File: src/rtl/capture_buffer_ctrl.sv
// Capture write controller: streams probe samples into a ring buffer before and after a trigger.
// Define CAPTURE_DIVIDER_EN to add the divisor port and the sample-rate divider.
module capture_buffer_ctrl #(
    parameter int DATA_W = 16,
    parameter int ADDR_W = 10
) (
    input  logic              clock,
    input  logic              reset,
    input  logic              idle,
    input  logic              running,
    input  logic              triggered,
    input  logic [DATA_W-1:0] sampleIn,
    input  logic [ADDR_W-1:0] postCount,
`ifdef CAPTURE_DIVIDER_EN
    input  logic [15:0]       divisor,
`endif
    output logic              memWe,
    output logic [ADDR_W-1:0] memAddr,
    output logic [DATA_W-1:0] memData,
    output logic              complete,
    output logic [ADDR_W-1:0] trigAddr,
    output logic              wrapped,
    output logic [1:0]        dbgState
);

    typedef enum logic [1:0] {
        ST_WAIT = 2'd0,
        ST_PRE  = 2'd1,
        ST_POST = 2'd2,
        ST_DONE = 2'd3
    } state_t;

    state_t            state_q, state_d;
    logic [ADDR_W-1:0] wr_ptr_q, wr_ptr_d;
    logic [ADDR_W-1:0] post_cnt_q, post_cnt_d;
    logic [ADDR_W-1:0] post_target_q, post_target_d;
    logic [ADDR_W-1:0] trig_addr_q, trig_addr_d;
    logic [ADDR_W-1:0] mem_addr_q, mem_addr_d;
    logic [DATA_W-1:0] mem_data_q, mem_data_d;
    logic              mem_we_q, mem_we_d;
    logic              complete_q, complete_d;
    logic              wrapped_q, wrapped_d;
    logic              sampling;
    logic              div_tick;
    logic              strobe;

`ifdef CAPTURE_DIVIDER_EN
    logic [15:0] div_cnt_q, div_cnt_d;
    logic [15:0] divisor_q, divisor_d;

    assign div_tick = (div_cnt_q == 16'd0);
`else
    assign div_tick = 1'b1;
`endif

    assign sampling = (state_q == ST_PRE || state_q == ST_POST) && !idle;
    // A zero-length post window completes straight away and must not store a sample.
    assign strobe   = sampling && div_tick && !(state_q == ST_POST && post_target_q == '0);

    always_comb begin
        state_d       = state_q;
        wr_ptr_d      = wr_ptr_q;
        post_cnt_d    = post_cnt_q;
        post_target_d = post_target_q;
        trig_addr_d   = trig_addr_q;
        mem_addr_d    = mem_addr_q;
        mem_data_d    = mem_data_q;
        wrapped_d     = wrapped_q;
        mem_we_d      = 1'b0;
        complete_d    = 1'b0;

        if (strobe) begin
            mem_we_d   = 1'b1;
            mem_addr_d = wr_ptr_q;
            mem_data_d = sampleIn;
            wr_ptr_d   = wr_ptr_q + 1'b1;
            if (wr_ptr_q == '1) begin
                wrapped_d = 1'b1;
            end
        end

        case (state_q)
            ST_WAIT: begin
                if (triggered) begin
                    state_d       = ST_POST;
                    post_target_d = postCount;
                end else if (running) begin
                    state_d = ST_PRE;
                end
            end
            ST_PRE: begin
                if (idle) begin
                    state_d = ST_WAIT;
                end else if (triggered) begin
                    state_d       = ST_POST;
                    post_target_d = postCount;
                end
            end
            ST_POST: begin
                if (idle) begin
                    state_d = ST_WAIT;
                end else if (post_target_q == '0) begin
                    complete_d  = 1'b1;
                    trig_addr_d = wr_ptr_q;
                    state_d     = ST_DONE;
                end else if (strobe) begin
                    if (post_cnt_q == '0) begin
                        trig_addr_d = wr_ptr_q;
                    end
                    post_cnt_d = post_cnt_q + 1'b1;
                    if (post_cnt_d == post_target_q) begin
                        complete_d = 1'b1;
                        state_d    = ST_DONE;
                    end
                end
            end
            ST_DONE: begin
                if (idle) begin
                    state_d = ST_WAIT;
                end
            end
            default: state_d = ST_WAIT;
        endcase

        // Pointer, post count and wrap flag read as zero for the whole time spent waiting.
        if (state_d == ST_WAIT) begin
            wr_ptr_d   = '0;
            post_cnt_d = '0;
            wrapped_d  = 1'b0;
        end
    end

`ifdef CAPTURE_DIVIDER_EN
    always_comb begin
        divisor_d = divisor_q;
        div_cnt_d = 16'd0;
        if (state_q == ST_WAIT && state_d != ST_WAIT) begin
            divisor_d = divisor;
        end
        // The phase keeps running across the trigger so the sample spacing stays uniform.
        if ((state_q == ST_PRE || state_q == ST_POST) &&
            (state_d == ST_PRE || state_d == ST_POST)) begin
            div_cnt_d = (div_cnt_q >= divisor_q) ? 16'd0 : div_cnt_q + 16'd1;
        end
    end
`endif

    always_ff @(posedge clock) begin
        if (reset) begin
            state_q       <= ST_WAIT;
            wr_ptr_q      <= '0;
            post_cnt_q    <= '0;
            post_target_q <= '0;
            trig_addr_q   <= '0;
            mem_addr_q    <= '0;
            mem_data_q    <= '0;
            mem_we_q      <= 1'b0;
            complete_q    <= 1'b0;
            wrapped_q     <= 1'b0;
`ifdef CAPTURE_DIVIDER_EN
            div_cnt_q     <= 16'd0;
            divisor_q     <= 16'd0;
`endif
        end else begin
            state_q       <= state_d;
            wr_ptr_q      <= wr_ptr_d;
            post_cnt_q    <= post_cnt_d;
            post_target_q <= post_target_d;
            trig_addr_q   <= trig_addr_d;
            mem_addr_q    <= mem_addr_d;
            mem_data_q    <= mem_data_d;
            mem_we_q      <= mem_we_d;
            complete_q    <= complete_d;
            wrapped_q     <= wrapped_d;
`ifdef CAPTURE_DIVIDER_EN
            div_cnt_q     <= div_cnt_d;
            divisor_q     <= divisor_d;
`endif
        end
    end

    assign memWe    = mem_we_q;
    assign memAddr  = mem_addr_q;
    assign memData  = mem_data_q;
    assign complete = complete_q;
    assign trigAddr = trig_addr_q;
    assign wrapped  = wrapped_q;
    assign dbgState = state_q;

endmodule

File: config.mk
export PLATFORM = ihp-sg13g2
export DESIGN_NAME = capture_buffer_ctrl
export DESIGN_NICKNAME = d
export VERILOG_FILES = /design/src/rtl/capture_buffer_ctrl.sv
export SDC_FILE = /design/constraint.sdc
export NUM_CORES = 1
export LEC_CHECK = 0
export BUFFER_PORTS_ARGS = -buffer_cell sg13g2_buf_2
export CELL_PAD_IN_SITES_DETAIL_PLACEMENT = 1
export CELL_PAD_IN_SITES_GLOBAL_PLACEMENT = 1
export CORE_MARGIN = 22
export CORE_UTILIZATION = 44
export CTS_CLUSTER_DIAMETER = 200
export DETAILED_ROUTE_END_ITERATION = 8
export PLACE_DENSITY_LB_ADDON = 0.1
export SYNTH_ARGS = -nofsm -noshare
export SYNTH_HDL_FRONTEND = slang
export SYNTH_SLANG_ARGS = --single-unit
File: constraint.sdc
create_clock -name clock -period 1.3 [get_ports clock]
set_input_delay 0.195 -clock clock [delete_from_list [all_inputs] [get_ports clock]]
set_output_delay 0.195 -clock clock [all_outputs]
set_load 0.01 [all_outputs]
# After elaboration in Yosys (flattened, before gate mapping)
# Index checks and enable logic that the tools add are counted.
[classes] shift=0 mul=0 mux=20 bitwise_logic=3 reduce_logical=19 div=0 n_eq_ne=6 magnitude_cmp=0 add_sub_neg=2
[op_table] op="$mux W10" n=5
[op_table] op="$add A10 B1 Y10 const B" n=2
[op_table] op="$logic_not A10 Y1" n=2
[op_table] op="$pmux W10 S2" n=1
[op_table] op="$mux W2" n=9
[op_table] op="$eq A10 B10 Y1" n=1
[op_table] op="$eq A10 B10 Y1 const B" n=1
[op_table] op="$pmux W2 S4" n=1
[op_table] op="$reduce_and A4 Y1" n=2
[op_table] op="$reduce_bool A2 Y1" n=3
[op_table] op="$eq A2 B2 Y1 const B" n=2
[op_table] op="$logic_not A2 Y1" n=2
[op_table] op="$mux W1" n=4
[op_table] op="$reduce_and A2 Y1" n=2
[op_table] op="$logic_and A1 B1 Y1" n=3
[op_table] op="$not A1 Y1" n=3
[op_table] op="$reduce_or A3 Y1" n=1
[op_table] op="$eq A2 B1 Y1 const B" n=1
[op_table] op="$logic_not A1 Y1" n=2
[op_table] op="$ne A2 B2 Y1 const B" n=1
[op_table] op="$reduce_or A2 Y1" n=1
[op_table] op="$logic_or A1 B1 Y1" n=1
[totals] output_inout_bits=41 mem_count=0 ff_bits=71 input_bits=31 mem_bits_rw=0 elab_cells=60 mem_bits_ro=0 latchBits=0

# Logic depth before layout (Yosys ltp)
# Gate-level depths: netlist of run 1.
[depth] ltp_word=10 mapped_depth=8 ltp_nobuf=5

# Worst setup path before layout of run 1
# Ideal clock, no wire load.
[synth_path] path_type="register to register" start="register state_q[0], in the netlist dbgState[0]" end="register wr_ptr_q[4]" setup_slack_ns=0.151 arrival_time_ns=1.022 path_stages_with_launch=6 required_ns=1.174 setup_time_ns=0.126 period_less_slack_ns=1.149 path_buffers=0 cell_sequence="dfrbpq_1 > nor2_2 > nor3_2 > nand3_1 > or3_1 > a21oi_1"
[synth_via] elab_chain_len=10 elab_cells_between_ends=21 classes_between="eq/ne (3); mux (10); reduce/logical (8)"
[synth_rtl] element="from (decl)" line="33" text="state_t state_q, state_d;"
[synth_rtl] element="from (signal assigned)" line="165" text="state_q <= state_d;"
[synth_rtl] element="$eq A2 B1 Y1 or $eq A2 B2 Y1 (tied branches)" line="56, 82, 58"
[synth_rtl] element="$logic_or A1 B1 Y1 or $logic_and A1 B1 Y1 (tied branches)" line="56, 58"
[synth_rtl] element="$logic_and A1 B1 Y1 or $logic_not A1 Y1 (tied branches)" line="56, 58"
[synth_rtl] element="$logic_and A1 B1 Y1" line="58" text="assign strobe = sampling && div_tick && !(state_q == ST_POST && post_target_q == '0);"
[synth_rtl] element="$mux W2" line="106" text="end else if (strobe) begin"
[synth_rtl] element="$mux W2" line="102" text="end else if (post_target_q == '0) begin"
[synth_rtl] element="$mux W2" line="100" text="if (idle) begin"
[synth_rtl] element="$pmux W2 S4" line="82" text="case (state_q)"
[synth_rtl] element="$logic_not A2 Y1" line="126" text="if (state_d == ST_WAIT) begin"
[synth_rtl] element="$reduce_or A2 Y1 (no line)"
[synth_rtl] element="to (signal assigned)" line="166" text="wr_ptr_q <= wr_ptr_d;"
[synth_rtl] element="to (decl)" line="34" text="logic [ADDR_W-1:0] wr_ptr_q, wr_ptr_d;"
# Several ways; a longest one is shown, not always the timed one.
# A chain may end at the register's enable or synchronous reset.

# Worst setup path in the final report of run 1
[layout_path] start="register post_cnt_q[3]" end="register trig_addr_q[1], in the netlist trigAddr[1]"
[layout_via] elab_chain_len=3
[layout_rtl] element="from (decl)" line="35" text="logic [ADDR_W-1:0] post_cnt_q, post_cnt_d;"
[layout_rtl] element="from (signal assigned)" line="167" text="post_cnt_q <= post_cnt_d;"
[layout_rtl] element="$logic_not A10 Y1" line="107" text="if (post_cnt_q == '0) begin"
[layout_rtl] element="$reduce_bool A2 Y1 (no line)"
[layout_rtl] element="$reduce_and A4 Y1 (no line)"
[layout_rtl] element="to (signal assigned)" line="169" text="trig_addr_q <= trig_addr_d;"
[layout_rtl] element="to (decl)" line="37" text="logic [ADDR_W-1:0] trig_addr_q, trig_addr_d;"
# Every way passes these cells.

==> run metrics, run 1 <==
number of inserted diodes 0; area of the placeable core 0.0141 mm²; critical-path maximum fanout 8; Pleak 337 nW; detail-routed net length per standard cell 23.2 µm; Worst slew margin 0.923; run status complete, but fails checks; number of standard cells in the layout, taps in and fillers out 591; via count 3067; number of cell rows 31; vertical die dimension 165 µm; slowest cell delay on critical path 0.20 ns; area growth from synthesis to final layout 30.3%; combined area of all synthesized cells 0.00644 mm²; Worst Path Arrival 1.45 ns; starting utilization of the core area 0.456; via-per-instance ratio 5.19; Placed Cells incl. Taps 556; overall routed net length 13.7 mm; count of input and output buffers 71; Syn Area/Cell 16.6 µm²; Max Slew Vio Count 0; most used flip-flop cell after synthesis dfrbpq_1; number of global-route vias before repair 3396; power per unit of standard cell area 593 mW/mm²; Worst path slowest cell nor4_1; Die Width 165 µm; class of the most critical hold timing path input pin to flop; Max Clk Rate 0.804 GHz; Period minus WS final 1.24 ns; type of element launching the critical path flop; biggest area contributors in the synthesized netlist dfrbpq_1 (54%), nand2_1 (9.7%), a21oi_1 (7.9%), xor2_1 (3.6%), nor2_1 (3.3%); aggregate global-route resource usage 0.0705; antenna-violating nets left 0; Iter 0 DRT Violations 125; relative contribution of combinational cells to total power 0.074; number of antenna violations at the first check in global routing 0; clock sink count 71; first-pass detailed-route iteration total 4; post-layout power 4.97 mW; actual transition at the worst max-transition pin 0.193 ns; worst supply voltage drop on vdd 13500 µV; DR DRC count 0; Clk network pwr share 0.312; Commonest cells post-synth nand2_1 (86), dfrbpq_1 (71), a21oi_1 (56); fin worst setup slack 0.0555 ns; count of endpoints failing hold in the final timing report 0; crit-path cells buf_1, nor4_1, nand3_1, a21oi_2, buf_8, buf_2, nand2_1, a21oi_1; number of tap cells inserted 0; Critical Setup Path Class flop to flop; worst-case clock buffer depth 2; level count of the clock H-tree 4; critical path's top delay family simple AND/OR/NAND/NOR gates; cell internal pwr 4.13 mW; Final Core Density 0.594; Post-DP HPWL 10.7 mm; area of the die 0.0272 mm²; Clk Latency, worst-skew pair 0.33 ns; number of instances in the synthesized netlist 387; pins over their fanout limit 1; cell type with the highest aggregate area in the netlist dfrbpq_1; total of max-cap violations 0; number of buffers and inverters on the critical path 3; final layout net count 615; clock-pin slew on the worst setup and hold paths 0.03 ns; proportion of layout cells with a drive suffix above 1 0.212; endpoint class of the critical path flop; post-synthesis cell type count 33; Warnings, synthesis 1; sequential element share of the synthesized area 0.540; placement-stage worst setup slack 0.0209 ns; portion of total power attributed to sequential cells 0.614; proportion of netlist area held by the largest area contributor 0.540; wire length of the first global-routing pass 21.5 mm; CTS tree built; largest clock skew in the final design 0.00232 ns; # setup viols final 0; ratio of final minimum period to clock period 0.957; critical path data required time 1.50 ns; cell chosen for the clock root buf_4; largest net degree at the start of global routing 17; failing checks max-fanout violations; NetSw 842 µW; switching portion of total power 0.169; top-level I/O count 72; tightest hold margin 0.0282 ns; final estimated routing congestion in global placement 0.489; Congestion Overflow GR 0; Num CTS Buffers 17; number of synthesized register bits 71; library cell with the highest instance count after synthesis nand2_1
worst paths after layout:
path	depth (start not counted)	start	slack [ns]	endpoint
setup reg to reg	8	post_cnt_q[3]	0.06	trigAddr[1]
setup / recovery	8	post_cnt_q[3]	0.06	trigAddr[1]
hold / removal	3	sampleIn[7]	0.03	memData[7]
hold reg to reg	2	memAddr[1]	0.30	memAddr[1]
power by group through the flow:
stage               clock (mW)  sequential, mW  combinational, mW
floorplan                    0            3.09              0.198
global placement             0            3.08              0.340
detailed placement           0            3.08              0.349
CTS                       1.59            3.05              0.351
global route              1.67            3.06              0.412
finish                    1.55            3.05              0.369
final cells by class:
class / count / area [µm²]
tie: 71 / 515
fill: 982 / 5730
clock inverter: 9 / 49.0
inverter: 5 / 27.2
sequential: 71 / 3490
timing repair buffer: 130 / 1190
multi-input combinational: 288 / 2730
clock buffer: 17 / 392
layout by cell type (no fill, tap or decap), drive strengths merged, types with 8 or more instances in the layout:
cell / count
nand4: 14
xnor2: 9
inv: 14
nand2b: 14
a21oi: 56
nor2: 31
nand3: 11
o21ai: 8
dfrbpq: 71
tiehi: 71
xor2: 16
buf: 147
nand2: 87
nor2b: 8
per-layer routing:
| metal | GRT usage | vias to the layer above | wire [µm] |
|---|---|---|---|
| Metal2 | 0.175 | 1351 | 7420 |
| Metal1 | - | 1690 | - |
| Metal4 | 0 | 0 | 139 |
| Metal3 | 0.114 | 26 | 6140 |
| Metal5 | 0 | - | 0 |
timing repair:
| action | 4_1_cts | 5_1_grt |
|---|---|---|
| pin swaps | 1 | 12 |
| endpoints found under the setup margin | 2 | 44 |
| setup buffers | 1 | 8 |
| hold buffers | 0 | 0 |
| gates resized for setup | 0 | 18 |
kinds of logic after synthesis:
logic type      after synthesis  share of synthesized area
mux                           3                    0.00845
buf+inv                      27                     0.0386
xor+xnor                     25                     0.0564
flops                        71                      0.540
other cells                   1                    0.00113
compound gates               70                      0.102
simple gates                190                      0.253
state kept, by name, indices dropped and copies added (netlist names), 2 cells and up:
register	flops
dbgState	2
memAddr	10
memData	16
post_cnt_q	10
post_target_q	10
trigAddr	10
wr_ptr_q	10
per-stage QoR:
step / instance area (µm²) / setup TNS [ns]
6_report: 8390 / 0
3_3_place_gp: 7810 / 0
4_1_cts: 8260 / 0
3_5_place_dp: 7810 / 0
2_1_floorplan: 6950 / 0
5_1_grt: 8390 / -0.272
worst min-delay path: cells and delay by family:
kind                   cells  cell delay [ns]
AOI/OAI and AO/OA          1             0.05
buffers and inverters      1             0.06
and+or+nand+nor            1             0.03
No activity file was read; power rests on OpenSTA's default activity.
==> inputs of run 2 (changes only) <==
==> constraint.sdc (replaced) <==
create_clock -name clock -period 1.3 [get_ports clock]
set_input_delay 0.065 -clock clock [delete_from_list [all_inputs] [get_ports clock]]
set_output_delay 0.065 -clock clock [all_outputs]
set_load 0.01 [all_outputs]
==> run metrics, run 2 (synthesized netlist as in run 1, its figures left out) <==
Post-DP HPWL 10.9 mm (+1.3%); worst-case clock buffer depth 2 (unchanged); Worst Path Arrival 1.45 ns (about the same); critical path data required time 1.48 ns (-0.02 ns); area of the multi-input gates 0.00272 mm² (-0.53%); first-pass detailed-route iteration total 4 (unchanged); Num CTS Buffers 17 (unchanged); end of the worst hold path dbgState[0]; via-per-instance ratio 5.21 (+0.44%); post-layout power 5.05 mW (+1.4%); area growth from synthesis to final layout 36.8%; DR DRC count 0 (unchanged); instance count along the most critical hold path 3 (unchanged); endpoint class of the critical path flop; failing checks max-fanout violations; Congestion Overflow GR 0 (unchanged); final instance area 0.00881 mm² (+5.0%); level count of the clock H-tree 4 (unchanged); # setup viols final 0 (unchanged); highest-count cells in the layout ignoring fill and taps nand2_1 (86), buf_2 (83), tiehi (71); starting utilization of the core area 0.456 (unchanged); Critical Setup Path Class flop to flop; Die Width 165 µm (unchanged); number of tap cells inserted 0 (unchanged); Crit Reg-Reg Startpoint post_cnt_q[3]; total area of sequential cells 0.00349 mm² (+0.10%); Max Clk Rate 0.792 GHz (-1.5%); most common cell after layout, fill and taps aside nand2_1; number of global-route vias before repair 3520 (+3.7%); type of element launching the critical path flop; power per unit of standard cell area 573 mW/mm² (-3.4%); area of the die 0.0272 mm² (unchanged); cell area after placement 0.00783 mm² (+0.30%); Max Slew Vio Count 0 (unchanged); count of endpoints failing hold in the final timing report 0 (unchanged); actual transition at the worst max-transition pin 0.200 ns (+0.00686 ns); final estimated routing congestion in global placement 0.495 (+1.2%); Clk Latency, worst-skew pair 0.33 ns (about the same); number of flip-flops under the largest register name 16 (unchanged); count of input and output buffers 71 (unchanged); Reg2Reg Depth 8 (unchanged); endpoint of the lowest-slack register-to-register path complete; run status complete, but fails checks; overall routed net length 14.9 mm (+8.7%); aggregate global-route resource usage 0.0773 (+0.00687); start point of the worst hold path reset; wire length of the first global-routing pass 23.5 mm (+9.2%); number of cell rows 31 (unchanged); Period minus WS final 1.26 ns (+0.0184 ns); Worst slew margin 0.920 (-0.00274); largest net degree at the start of global routing 17 (unchanged); Pleak 315 nW (-6.3%); total of max-cap violations 0 (unchanged); number of inserted diodes 0 (unchanged); detail-routed net length per standard cell 24.0 µm (+3.4%); clock sink count 71 (unchanged); proportion of layout cells with a drive suffix above 1 0.196 (-0.0150); number of antenna violations at the first check in global routing 0 (unchanged); final layout net count 645 (+4.9%); top-level I/O count 72 (unchanged); largest clock skew in the final design 0.00773 ns (+0.00541 ns); area of the placeable core 0.0141 mm² (unchanged); vertical die dimension 165 µm (unchanged); ratio of final minimum period to clock period 0.971 (+0.0141); setup slack of the worst register-to-register path 0.04 ns (-0.02 ns); antenna-violating nets left 0 (unchanged); pins over their fanout limit 1 (unchanged); setup repair after global routing missed its margin yes; via count 3237 (+5.5%); cell chosen for the clock root buf_4; Iter 0 DRT Violations 136 (+8.8%); class of the most critical hold timing path input pin to flop; filler cell count in the final layout 965 (-1.7%); critical-path maximum fanout 4 (-4); worst supply voltage drop on vdd 7520 µV (-44%); clock-pin slew on the worst setup and hold paths 0.03 ns (about the same); CTS tree built
==> run 2: changes by cell type in the layout (fill, tap and decap cells not counted), sizes merged <==
cell | before | now
dlygate4sd3 | 0 | 26
buf | 147 | 151
==> run 2: final cells by class <==
type | instances | area share
flip-flops and latches | 71 | 0.396
multi-input cells | 288 | 0.308
repair buffers | 160 | 0.184
tie cells | 71 | 0.0585
clock buffers | 17 | 0.0445
clock inverters | 9 | 0.00556
inverters | 5 | 0.00309
==> run 2: where the power goes <==
part,internal (mW),switching (mW)
registers,3.03,0.0283
clock network,0.947,0.615
logic,0.199,0.228
==> run 2: repair_timing <==
item                                    4_1_cts  5_1_grt
gates resized for setup                       0       18
endpoints found under the hold margin        26        0
hold buffers                                 26        0
setup buffers                                 0       10
endpoints found under the setup margin        0       42
==> run 2: worst max-delay path, stage by stage (launching register included) <==
cell and delay, ns:
dfrbpq_2 0.19, nand4_1 0.08, buf_2 0.11, buf_1 0.08, buf_1 0.08, o21ai_1 0.08
a221oi_1 0.16, nand4_1 0.19, o21ai_1 0.14
==> run 2: stage by stage <==
step	utilization	hold slack (ns)	TNS [ns]	std cells	worst slack, ns
finish	0.624	0.00812	0	621	0.0371
global route	0.624	0.0149	-0.0193	621	-0.0189
CTS	0.616	0.00356	0	611	0.00751
detailed placement	0.555	0.241	0	559	0.0312
global placement	0.555	0.237	0	559	0.0694
floorplan	-	0.171	0	457	0.151
==> run 2: per-layer routing <==
metal / vias to the layer above / wire length, µm / GRT usage
Metal5: - / 10 / 0
Metal4: 4 / 117 / 0
Metal2: 1455 / 8260 / 0.199
Metal1: 1745 / - / -
Metal3: 33 / 6510 / 0.120
==> run 2: worst max-delay path by stage <==
stage	start	to	slack, ns	depth (start not counted)
finish	post_cnt_q[3]	complete	0.04	8
global route	post_cnt_q[0]	complete	-0.02	7
CTS	post_cnt_q[1]	trigAddr[7]	0.008	8
detailed placement	post_cnt_q[1]	trigAddr[2]	0.03	8
global placement	post_target_q[9]	memData[8]	0.07	8
floorplan	dbgState[0]	wr_ptr_q[4]	0.15	5
